**config.mk**
```make
export PLATFORM = ihp-sg13g2
export DESIGN_NAME = pc_call_stack
export DESIGN_NICKNAME = d
export VERILOG_FILES = /design/src/rtl/pc_pkg.sv /design/src/rtl/pc_call_stack_ret_stack.sv /design/src/rtl/pc_call_stack.sv
export SDC_FILE = /design/constraint.sdc
export NUM_CORES = 1
export LEC_CHECK = 0
export ABC_AREA = 1
export BUFFER_PORTS_ARGS = -buffer_cell sg13g2_buf_2
export CORE_MARGIN = 18
export CORE_UTILIZATION = 55
export DETAILED_ROUTE_END_ITERATION = 10
export HOLD_SLACK_MARGIN = 0.15
export PLACE_DENSITY = 0.85
export SLEW_MARGIN = 25
export SYNTH_ARGS = -nofsm -noshare
export SYNTH_HDL_FRONTEND = slang
export SYNTH_SLANG_ARGS = --single-unit
export TNS_END_PERCENT = 1
```
**constraint.sdc**
```tcl
create_clock -name clk -period 1.9 [get_ports clk]
set_input_delay 0.285 -clock clk [delete_from_list [all_inputs] [get_ports clk]]
set_output_delay 0.285 -clock clk [all_outputs]
set_load 0.05 [all_outputs]
```
**src/rtl/pc_pkg.sv**
```systemverilog
// Shared types for the program counter with return-address stack.
// Op encoding doubles as priority: a larger value wins when several ops are asserted.
package pc_pkg;

    localparam logic [2:0] PRI_NONE   = 3'd0;
    localparam logic [2:0] PRI_INC    = 3'd1;
    localparam logic [2:0] PRI_BRANCH = 3'd2;
    localparam logic [2:0] PRI_RET    = 3'd3;
    localparam logic [2:0] PRI_CALL   = 3'd4;
    localparam logic [2:0] PRI_LOAD   = 3'd5;

    typedef enum logic [2:0] {
        OP_NONE   = PRI_NONE,
        OP_INC    = PRI_INC,
        OP_BRANCH = PRI_BRANCH,
        OP_RET    = PRI_RET,
        OP_CALL   = PRI_CALL,
        OP_LOAD   = PRI_LOAD
    } pc_op_e;

    // Occupancy counter must represent 0..depth inclusive.
    function automatic int sp_width(input int depth);
        return $clog2(depth + 1);
    endfunction

endpackage

```
**src/rtl/pc_call_stack_ret_stack.sv**
```systemverilog
// LIFO of return addresses; caller gates push/pop against full/empty.
// Storage is not reset; only the occupancy counter is.
module ret_stack
    import pc_pkg::*;
#(
    parameter int WIDTH = 16,
    parameter int DEPTH = 8
) (
    input  logic                          clk,
    input  logic                          reset,
    input  logic                          push,
    input  logic                          pop,
    input  logic [WIDTH-1:0]              wdata,
    output logic [WIDTH-1:0]              rdata,
    output logic [sp_width(DEPTH)-1:0]    sp,
    output logic                          full,
    output logic                          empty
);

    localparam int SPW = sp_width(DEPTH);
    localparam int AW  = (DEPTH > 1) ? $clog2(DEPTH) : 1;

    logic [WIDTH-1:0] mem_q [DEPTH];
    logic [SPW-1:0]   sp_q;
    logic [SPW-1:0]   sp_d;
    logic [SPW-1:0]   top_idx;
    logic [AW-1:0]    wr_idx;
    logic [AW-1:0]    rd_idx;

    assign top_idx = sp_q - SPW'(1);
    assign wr_idx  = sp_q[AW-1:0];
    assign rd_idx  = top_idx[AW-1:0];

    assign rdata = mem_q[rd_idx];
    assign sp    = sp_q;
    assign empty = (sp_q == '0);
    assign full  = (sp_q == SPW'(DEPTH));

    always_comb begin
        sp_d = sp_q;
        if (push && !full) begin
            sp_d = sp_q + SPW'(1);
        end else if (pop && !empty) begin
            sp_d = sp_q - SPW'(1);
        end
    end

    always_ff @(posedge clk) begin
        if (reset) begin
            sp_q <= '0;
        end else begin
            sp_q <= sp_d;
        end
    end

    always_ff @(posedge clk) begin
        if (!reset && push && !full) begin
            mem_q[wr_idx] <= wdata;
        end
    end

endmodule

```
**src/rtl/pc_call_stack.sv**
```systemverilog
// Fetch-path program counter with load, call/ret, relative branch and increment.
// Define PC_STACK_TRAP_EN to redirect stack faults to TRAP_VEC.
module pc_call_stack
    import pc_pkg::*;
#(
    parameter int               WIDTH     = 16,
    parameter int               DEPTH     = 8,
    parameter logic [WIDTH-1:0] RESET_VEC = 16'h0,
    parameter logic [WIDTH-1:0] TRAP_VEC  = 16'hFFF0
) (
    input  logic                          clk,
    input  logic                          reset,
    input  logic                          load,
    input  logic                          call,
    input  logic                          ret,
    input  logic                          branch,
    input  logic                          inc,
    input  logic [WIDTH-1:0]              in,
    input  logic [WIDTH-1:0]              off,
    output logic [WIDTH-1:0]              out,
    output logic [sp_width(DEPTH)-1:0]    sp,
    output logic                          empty,
    output logic                          full,
    output logic                          ovf,
    output logic                          unf
);

    pc_op_e           op;
    logic [WIDTH-1:0] pc_q,  pc_d;
    logic             ovf_q, ovf_d;
    logic             unf_q, unf_d;
    logic             push;
    logic             pop;
    logic [WIDTH-1:0] ret_addr;
    logic [WIDTH-1:0] pc_plus1;

    assign pc_plus1 = pc_q + WIDTH'(1);

    ret_stack #(
        .WIDTH (WIDTH),
        .DEPTH (DEPTH)
    ) u_ret_stack (
        .clk   (clk),
        .reset (reset),
        .push  (push),
        .pop   (pop),
        .wdata (pc_plus1),
        .rdata (ret_addr),
        .sp    (sp),
        .full  (full),
        .empty (empty)
    );

    always_comb begin
        op = OP_NONE;
        if (load) begin
            op = OP_LOAD;
        end else if (call) begin
            op = OP_CALL;
        end else if (ret) begin
            op = OP_RET;
        end else if (branch) begin
            op = OP_BRANCH;
        end else if (inc) begin
            op = OP_INC;
        end
    end

    always_comb begin
        pc_d  = pc_q;
        ovf_d = ovf_q;
        unf_d = unf_q;
        push  = 1'b0;
        pop   = 1'b0;
        case (op)
            OP_LOAD: pc_d = in;
            OP_CALL: begin
                if (!full) begin
                    push = 1'b1;
                    pc_d = in;
                end else begin
                    ovf_d = 1'b1;
`ifdef PC_STACK_TRAP_EN
                    pc_d  = TRAP_VEC;
`else
                    pc_d  = in;
`endif
                end
            end
            OP_RET: begin
                if (!empty) begin
                    pop  = 1'b1;
                    pc_d = ret_addr;
                end else begin
                    unf_d = 1'b1;
`ifdef PC_STACK_TRAP_EN
                    pc_d  = TRAP_VEC;
`endif
                end
            end
            OP_BRANCH: pc_d = pc_q + off;
            OP_INC:    pc_d = pc_plus1;
            default:   pc_d = pc_q;
        endcase
    end

    always_ff @(posedge clk) begin
        if (reset) begin
            pc_q  <= RESET_VEC;
            ovf_q <= 1'b0;
            unf_q <= 1'b0;
        end else begin
            pc_q  <= pc_d;
            ovf_q <= ovf_d;
            unf_q <= unf_d;
        end
    end

    assign out = pc_q;
    assign ovf = ovf_q;
    assign unf = unf_q;

endmodule

```
==> metrics, run 1 <==
# H-tree levels 5; main flop type after synthesis dfrbpq_1; Detail Route Antenna Nets 0; DP Wirelength 22300 µm; Iteration-0 DRC Markers 482; cell row count 41; largest net degree at the start of global routing 17; clock power share 35.5%; global-route wire length before repair 49700 µm; Slew Limit Fails 0; drc violations 0; CTS buffer count 49; CP Capture Type flip-flop; Die W 195 µm; maximum fanout along the worst path 6; synth unique cells 31; final clock skew 9.38 ps; # IOs 63; Psw 2150 µW; Die Ht 195 µm; final core occ 72.1%; Clock Tree Root buf_8; Reg power frac 52.6%; CTS tree built; first drt pass iteration count 5; RSZ-0062 raised after global routing true; CP peak stage delay 220 ps; crit path cell chain nor2b_2 -> nand2_2 -> nor2_2 -> inv_2 -> nor3_2 -> inv_2 -> nor2_2 -> nand2_2 -> nor2_2 -> nand2_2 -> nor2_2 -> nand2_2 -> nor2_2 -> nand2_2 -> nand2b_2 -> nand2_2 -> o21ai_1 -> nor3_2 -> a21oi_2; CTS Buffer Depth 3; vias in the first global route 7399; dpl cell area 0.0161 mm²; cells after synthesis 899; VDD IR max 0.00781 V; crit path max-delay cell type dfrbpq_2; nets@finish 1262; share of cells above drive strength 1 14.0%; max-fanout violation count 1; clock tree sinks 150; mapped cell area 0.0139 mm²; Worst Tran Pin Value 459 ps; Yosys reg bits 150; multi-input logic area 0.00590 mm²; WL final 31800 µm; via/cell ratio 6.19; WP data required 2140 ps; Final setup viols 0; top cell types by occurrence after synthesis 150 x dfrbpq_1, 124 x nor2_1, 114 x a21oi_1, 105 x nand2_1, 62 x inv_1; min Tclk post-route 1850 ps; slew margin rel. 81.7%; top-count cell post-synth dfrbpq_1; fin crit share 97.4%; Sw Ratio 21.0%; CP arrival 2090 ps; Ys Warns 1; GP Congestion 0.528; total number of vias 7620; CTS clk-pin slew, worst paths 30 ps; P_int 8100 µW; Mapped Avg Cell Area 15.5 µm²; critical path class reg2reg; IO Port Bufs 62; grt ovf 0; Antenna Cells 0; Max Cap Violations 0; # hold bufs at CTS 0; cell taking the most area after synthesis dfrbpq_1; Synth area leaders dfrbpq_1 53%, a21oi_1 7.4%, nor2_1 6.5%, nand2_1 5.5%, a22oi_1 4.6%; area of the die 0.0381 mm²; antenna violations before repair 0; maximum clock frequency 0.540 GHz; fin area 0.0178 mm²; Hold Crit Class in2reg; sequential-to-total area share from yosys stat 52.7%; Clock Latency Late Sink 370 ps; Register Area 0.00736 mm²; post-synth top area share 52.7%; Starting Density 56.6%; status complete, but fails checks; Hold Fails Final Rpt 0; failing checks max-fanout violations; Well Taps 0; core box area 0.0246 mm²; Comb power frac 11.9%; all-layer global routing usage 11.1%; Most Frequent Cell on Critical Path nand2_2; Layout area overhead 27.4%; Avg WL per Cell 25.8 µm; Worst setup SP type flip-flop; PD cells 578 mW/mm²; Leakage Power 0.562 µW; fill count 1041
-- repair_timing --
action                     CTS  global route
gates resized for setup      0            16
setup buffers                0             5
setup endpoints to repair    0            60
-- cell families (layout without fill, tap and decap cells) --
kind of cell / after synthesis / in the layout / synth area share [%]
simple gates: 372 / 372 / 22.2
buf+inv: 113 / 296 / 5.16
compound gates: 234 / 234 / 16.5
xor+xnor: 13 / 13 / 1.35
mux: 16 / 16 / 2.08
other cells: 1 / 150 / 0.0521
flops: 150 / 150 / 52.7
-- metal layers --
metal / up-vias / GRT usage (%) / routed length (µm)
Metal1: 3717 / - / -
Metal4: 4 / 0.554 / 2030
Metal5: - / 0 / 33
Metal3: 345 / 16.9 / 13900
Metal2: 3554 / 28.1 / 15800
-- metrics by stage --
stage               hold WS [ps]  cells  setup TNS (ps)  total power [µW]  setup slack, ps
finish                       242   1231               0             10300             48.7
global route                 211   1231            -432             10600            -93.3
CTS                          216   1226               0             10200             12.1
detailed placement           281   1167            -168              6550             -110
global placement             271   1167               0              6480             14.3
floorplan                    268   1048               0              6140             5.25
-- critical path, delay by kind of cell (launching register included) --
family,cells,cell delay (ps)
buf+inv,2,120
flops,1,220
compound gates,2,200
simple gates,15,1180
-- sequential cells by signal (all words and copies together) (netlist names) --
register           cells
out                   16
ovf                    1
u_ret_stack.mem_q    128
u_ret_stack.sp         4
unf                    1
-- final cells by class --
| cell class | instances | share of cell area, % |
|---|---|---|
| tie | 150 | 6.13 |
| clock inverter | 10 | 0.307 |
| clock buffer | 49 | 8.47 |
| timing repair buffer | 172 | 8.40 |
| inverter | 65 | 2.02 |
| multi-input combinational | 635 | 33.2 |
| sequential | 150 | 41.4 |
-- power groups by stage --
| stage | Sequential [µW] | Combinational [µW] | Clock, µW |
|---|---|---|---|
| 2_1_floorplan | 5390 | 749 | 0 |
| 3_3_place_gp | 5380 | 1090 | 0 |
| 3_5_place_dp | 5400 | 1150 | 0 |
| 4_1_cts | 5380 | 1190 | 3640 |
| 5_1_grt | 5430 | 1350 | 3780 |
| 6_report | 5390 | 1220 | 3640 |
-- cell usage in the layout (no fill, tap or decap) --
master      n
nand3b_1    6
tiehi     150
inv_2       3
nor2_1    123
a22oi_1    59
nor3_2      3
nor4_2      1
buf_1      87
buf_2      77
and3_1      6
nand2_1   101
a21oi_1   114
nand2b_1    9
buf_8      38
a21oi_2     1
nand2b_2    1
nor3_1     10
nand3_1    54
dfrbpq_1  146
nand4_1     9
nor2_2      6
mux2_1     16
a221oi_1   11
and2_1      1
buf_16     16
o21ai_1    49
nor2b_2     1
dfrbpq_2    4
nor2b_1    18
xor2_1      5
inv_1      72
nand2_2    18
xnor2_1     8
or2_1       1
nor4_1      4
buf_4       3
-- path summary, 6_finish.rpt --
check,slack [ps],to,cells after the start,from
setup / recovery,50,out[15],19,out[2]
hold / removal,240,out[14],4,in[14]
hold reg to reg,290,ovf,2,ovf
setup reg to reg,50,out[15],19,out[2]
Power figures use the tool's default switching activity.
==> run 2: changes to the inputs <==
--- a/config.mk
+++ b/config.mk
@@ -12,6 +12,7 @@
 export DETAILED_ROUTE_END_ITERATION = 10
 export HOLD_SLACK_MARGIN = 0.15
 export PLACE_DENSITY = 0.85
+export SETUP_SLACK_MARGIN = 0.5
 export SLEW_MARGIN = 25
 export SYNTH_ARGS = -nofsm -noshare
 export SYNTH_HDL_FRONTEND = slang
==> metrics, run 2 (synthesis gave the netlist of run 1 again) <==
DP Wirelength 21700 µm; all-layer global routing usage 11.4%; CP Capture Type flip-flop; Top reg by flops u_ret_stack.mem_q; fin crit share 114%; hold path start in[1]; CTS Buffer Depth 3; worst hold slack 240 ps; Starting Density 56.6%; Register Area 0.00736 mm²; slew margin rel. 86.2%; Well Taps 0; GP Congestion 0.527; Final WS setup -267 ps; Detail Route Antenna Nets 0; Worst Tran Pin Value 346 ps; max reg flops 128; min Tclk post-route 2170 ps; critical path class reg2reg; maximum clock frequency 0.462 GHz; Max Cap Violations 0; most frequent cells in the layout 150 x tiehi, 144 x dfrbpq_1, 107 x buf_1; CTS clk-pin slew, worst paths 30 ps; share of cells above drive strength 1 25.8%; Clock Latency Late Sink 370 ps; maximum fanout along the worst path 5; antenna violations before repair 0; Hold Path Stages 5; Inst Count DP 1164; cell row count 41; via/cell ratio 7.09; crit path cell chain nand2_1 -> o21ai_1 -> nand2_2 -> nand2_2 -> nand2_2 -> nand2_2 -> nand2_2 -> nand2_2 -> nand3_1 -> nand2_1 -> nand3_1 -> nand2_1 -> nand3_1 -> nand2_1 -> nand3_1 -> nand2_1 -> nand2_1 -> nand2_1 -> nand3_1 -> a21oi_1; area of the die 0.0381 mm²; CTS buffer count 49; CP arrival 2400 ps; WHS Endpoint out[1]; Clock Tree Root buf_8; FF-to-FF End out[14]; multi-input logic area 0.00637 mm²; core box area 0.0246 mm²; nets@finish 1330; first drt pass iteration count 5; RSZ-0062 raised after global routing true; crit path max-delay cell type dfrbpq_2; Hold Fails Final Rpt 0; Die Ht 195 µm; Leakage Power 0.534 µW; Iteration-0 DRC Markers 1038; failing checks max-fanout violations, negative setup slack; WL final 43900 µm; most common cell after layout, fill and taps aside tiehi; Worst Reg-to-Reg Cells 20; # IOs 63; Slew Limit Fails 0; # hold bufs at CTS 0; vias in the first global route 7728; Die W 195 µm; Most Frequent Cell on Critical Path nand2_1; Hold Crit Class in2reg; grt ovf 0; fin cells 1299; fill count 712; CP peak stage delay 230 ps; flop2flop setup slack -270 ps; WP data required 2140 ps; status complete, but fails checks; drc violations 0; total number of vias 9204; VDD IR max 0.00870 V; global-route wire length before repair 51300 µm; # H-tree levels 5; Final setup viols 32; Layout area overhead 40.3%; max-fanout violation count 1; final clock skew 12.3 ps; clock tree sinks 150; largest net degree at the start of global routing 17; Worst setup SP type flip-flop; PD cells 551 mW/mm²; Avg WL per Cell 33.8 µm; Antenna Cells 0; reg2reg start out[1]; IO Port Bufs 62; CTS tree built
[run 2: changes by cell type in the layout (fill, tap and decap cells not counted), sizes merged]
cell  before  now
buf      221  289
[run 2: repair_timing]
item	in CTS	in global routing
pin swaps	11	61
setup buffers	63	13
cloned	0	0
setup endpoints to repair	146	150
gates resized for setup	4	238
[run 2: metal layers]
layer / share of wire, % / up-vias / wire length (µm) / track usage [%]
Metal2: 45 / 4341 / 19600 / 29.5
Metal1: - / 3859 / - / -
Metal3: 39 / 958 / 17300 / 16.7
Metal5: 0.56 / - / 247 / 0
Metal4: 15 / 46 / 6780 / 0.970
[run 2: per-stage QoR]
stage	util (%)	TNS, ps	worst slack [ps]	total power (µW)	instance area, µm²
after floorplan	-	0	84.7	6140	15000
after global placement	65.7	-28.6	-28.6	6490	16200
after detailed placement	65.7	-64.0	-49.0	6560	16200
after CTS	73.9	0	109	10200	18200
after global routing	79.4	-6910	-326	11000	19600
final	79.4	-2000	-267	10800	19600
[run 2: area by class of cell]
| cell class | count | share of cell area [%] |
|---|---|---|
| repair buffers | 240 | 14.1 |
| flip-flops and latches | 150 | 37.6 |
| clock inverters | 10 | 0.278 |
| clock buffers | 49 | 7.69 |
| tie cells | 150 | 5.57 |
| multi-input cells | 635 | 32.6 |
| inverters | 65 | 2.10 |
[run 2: power by group]
group          total [µW]  switching [µW]  internal, µW
registers            5430             297          5130
clock network        3700            1190          2510
logic                1630            1010           623
[run 2: worst max path at each step]
stage	from	endpoint	depth (start not counted)
floorplan	out[1]	out[15]	20
global placement	off[0]	out[15]	21
detailed placement	off[0]	out[15]	21
CTS	out[0]	out[15]	20
global route	out[1]	out[15]	20
finish	out[1]	out[14]	20
[run 2: worst max-delay path, delay by kind of cell (launching register included)]
kind               cells  cell delay, ps
AOI/OAI and AO/OA      2             200
and+or+nand+nor       18            1600
DFF                    1             230
==> run 3: changes to the inputs <==
--- a/config.mk
+++ b/config.mk
@@ -8,10 +8,10 @@
 export ABC_AREA = 1
 export BUFFER_PORTS_ARGS = -buffer_cell sg13g2_buf_2
 export CORE_MARGIN = 18
-export CORE_UTILIZATION = 55
+export CORE_UTILIZATION = 54
 export DETAILED_ROUTE_END_ITERATION = 10
 export HOLD_SLACK_MARGIN = 0.15
-export PLACE_DENSITY = 0.85
+export PLACE_DENSITY = 0.87
 export SETUP_SLACK_MARGIN = 0.5
 export SLEW_MARGIN = 25
 export SYNTH_ARGS = -nofsm -noshare
==> constraint.sdc (replaced) <==
create_clock -name clk -period 1.8 [get_ports clk]
set_input_delay 0.27 -clock clk [delete_from_list [all_inputs] [get_ports clk]]
set_output_delay 0.27 -clock clk [all_outputs]
set_load 0.05 [all_outputs]
==> metrics, run 3 (synthesis gave the netlist of run 1 again) <==
drc violations 0; CP peak stage delay 200 ps; Worst setup SP type flip-flop; Max Cap Violations 0; PnR Total Power 11300 µW; Avg WL per Cell 34.3 µm; post-placement setup slack -65.2 ps; area of the die 0.0387 mm²; # H-tree levels 5; fin cells 1265; worst hold slack 223 ps; most frequent cells in the layout 150 x tiehi, 144 x dfrbpq_1, 97 x nor2_1; CTS tree built; WL final 43400 µm; nets@finish 1296; Final setup viols 55; crit path cell chain nand2_2 -> nor2b_2 -> nand2_2 -> nor2_2 -> inv_2 -> nor3_2 -> inv_2 -> nor2_2 -> nand2_2 -> nor2_2 -> nand2_2 -> nor2_2 -> buf_1 -> buf_2 -> xnor2_1 -> nor2_1 -> nor4_1 -> a21oi_1; Register Area 0.00736 mm²; crit path max-delay cell type dfrbpq_2; multi-input logic area 0.00633 mm²; vias in the first global route 7677; Die W 197 µm; share of cells above drive strength 1 24.8%; RSZ-0062 raised after global routing true; Layout area overhead 37.4%; maximum fanout along the worst path 3; Starting Density 54.7%; first drt pass iteration count 5; Clock Tree Root buf_8; Inst Count DP 1176; status complete, but fails checks; Detail Route Antenna Nets 0; PD cells 592 mW/mm²; fill count 835; cell row count 42; GP Congestion 0.490; Clock Latency Late Sink 370 ps; max reg flops 128; critical path class reg2reg; total number of vias 8877; VDD IR max 0.00913 V; Antenna Cells 0; Top reg by flops u_ret_stack.mem_q; DP Wirelength 22800 µm; maximum clock frequency 0.487 GHz; Final WS setup -251 ps; grt ovf 0; Hold Crit Class in2reg; CP Capture Type flip-flop; IO Port Bufs 62; largest net degree at the start of global routing 17; min Tclk post-route 2050 ps; Slew Limit Fails 0; slew margin rel. 84.6%; Die Ht 197 µm; CTS clk-pin slew, worst paths 30 ps; clock tree sinks 150; Well Taps 0; antenna violations before repair 0; max-fanout violation count 1; CP arrival 2290 ps; most common cell after layout, fill and taps aside tiehi; Sum Neg Setup Slack -4730 ps; fin crit share 114%; delay-heaviest family, CP simple AND/OR/NAND/NOR gates; WP buf/inv 4; all-layer global routing usage 11.6%; CTS Buffer Depth 3; global-route wire length before repair 52400 µm; final clock skew 5.94 ps; CTS buffer count 49; Leakage Power 0.597 µW; # IOs 63; Worst Tran Pin Value 386 ps; WP data required 2040 ps; failing checks max-fanout violations, negative setup slack; core box area 0.0255 mm²; Iteration-0 DRC Markers 1141; via/cell ratio 7.02; Hold Fails Final Rpt 0
-- run 3: path summary, 6_finish.rpt --
path,from,to,slack [ps],depth (start not counted)
setup reg to reg,out[0],out[12],-250,18
setup / recovery,out[0],out[12],-250,18
hold / removal,load,ovf,220,4
hold reg to reg,ovf,ovf,290,2
-- run 3: layout make-up --
class / count / share of cell area [%]
clock buffer: 49 / 7.86
clock inverter: 10 / 0.284
inverter: 65 / 2.02
multi-input combinational: 635 / 33.1
sequential: 150 / 38.4
tie: 150 / 5.69
timing repair buffer: 206 / 12.7
-- run 3: stage by stage --
stage | instance area (µm²) | util, %
floorplan | 15000 | -
global placement | 16100 | 63.2
detailed placement | 16100 | 63.2
CTS | 17900 | 70.3
global route | 19100 | 75.2
finish | 19100 | 75.2
-- run 3: metal layers --
layer	track usage (%)	vias up	routed length [µm]
Metal1	-	3778	-
Metal2	30.2	4259	20000
Metal4	0.953	33	6070
Metal5	0	-	173
Metal3	16.9	807	17100
-- run 3: tightest hold or removal path, stage by stage --
cell,delay [ps]
buf_2,70
nor2_1,90
a21oi_1,100
nor2_1,30
-- run 3: power breakdown --
| group | total [µW] | switching [µW] | internal [µW] |
|---|---|---|---|
| logic | 1620 | 1030 | 591 |
| registers | 5760 | 342 | 5420 |
| clock network | 3940 | 1290 | 2650 |
| total | 11300 | 2670 | 8660 |
-- run 3: what timing repair did --
item,4_1_cts,5_1_grt
pin swaps,14,48
setup buffers,29,1
setup endpoints to repair,147,150
hold buffers,0,0
resized for setup,16,219
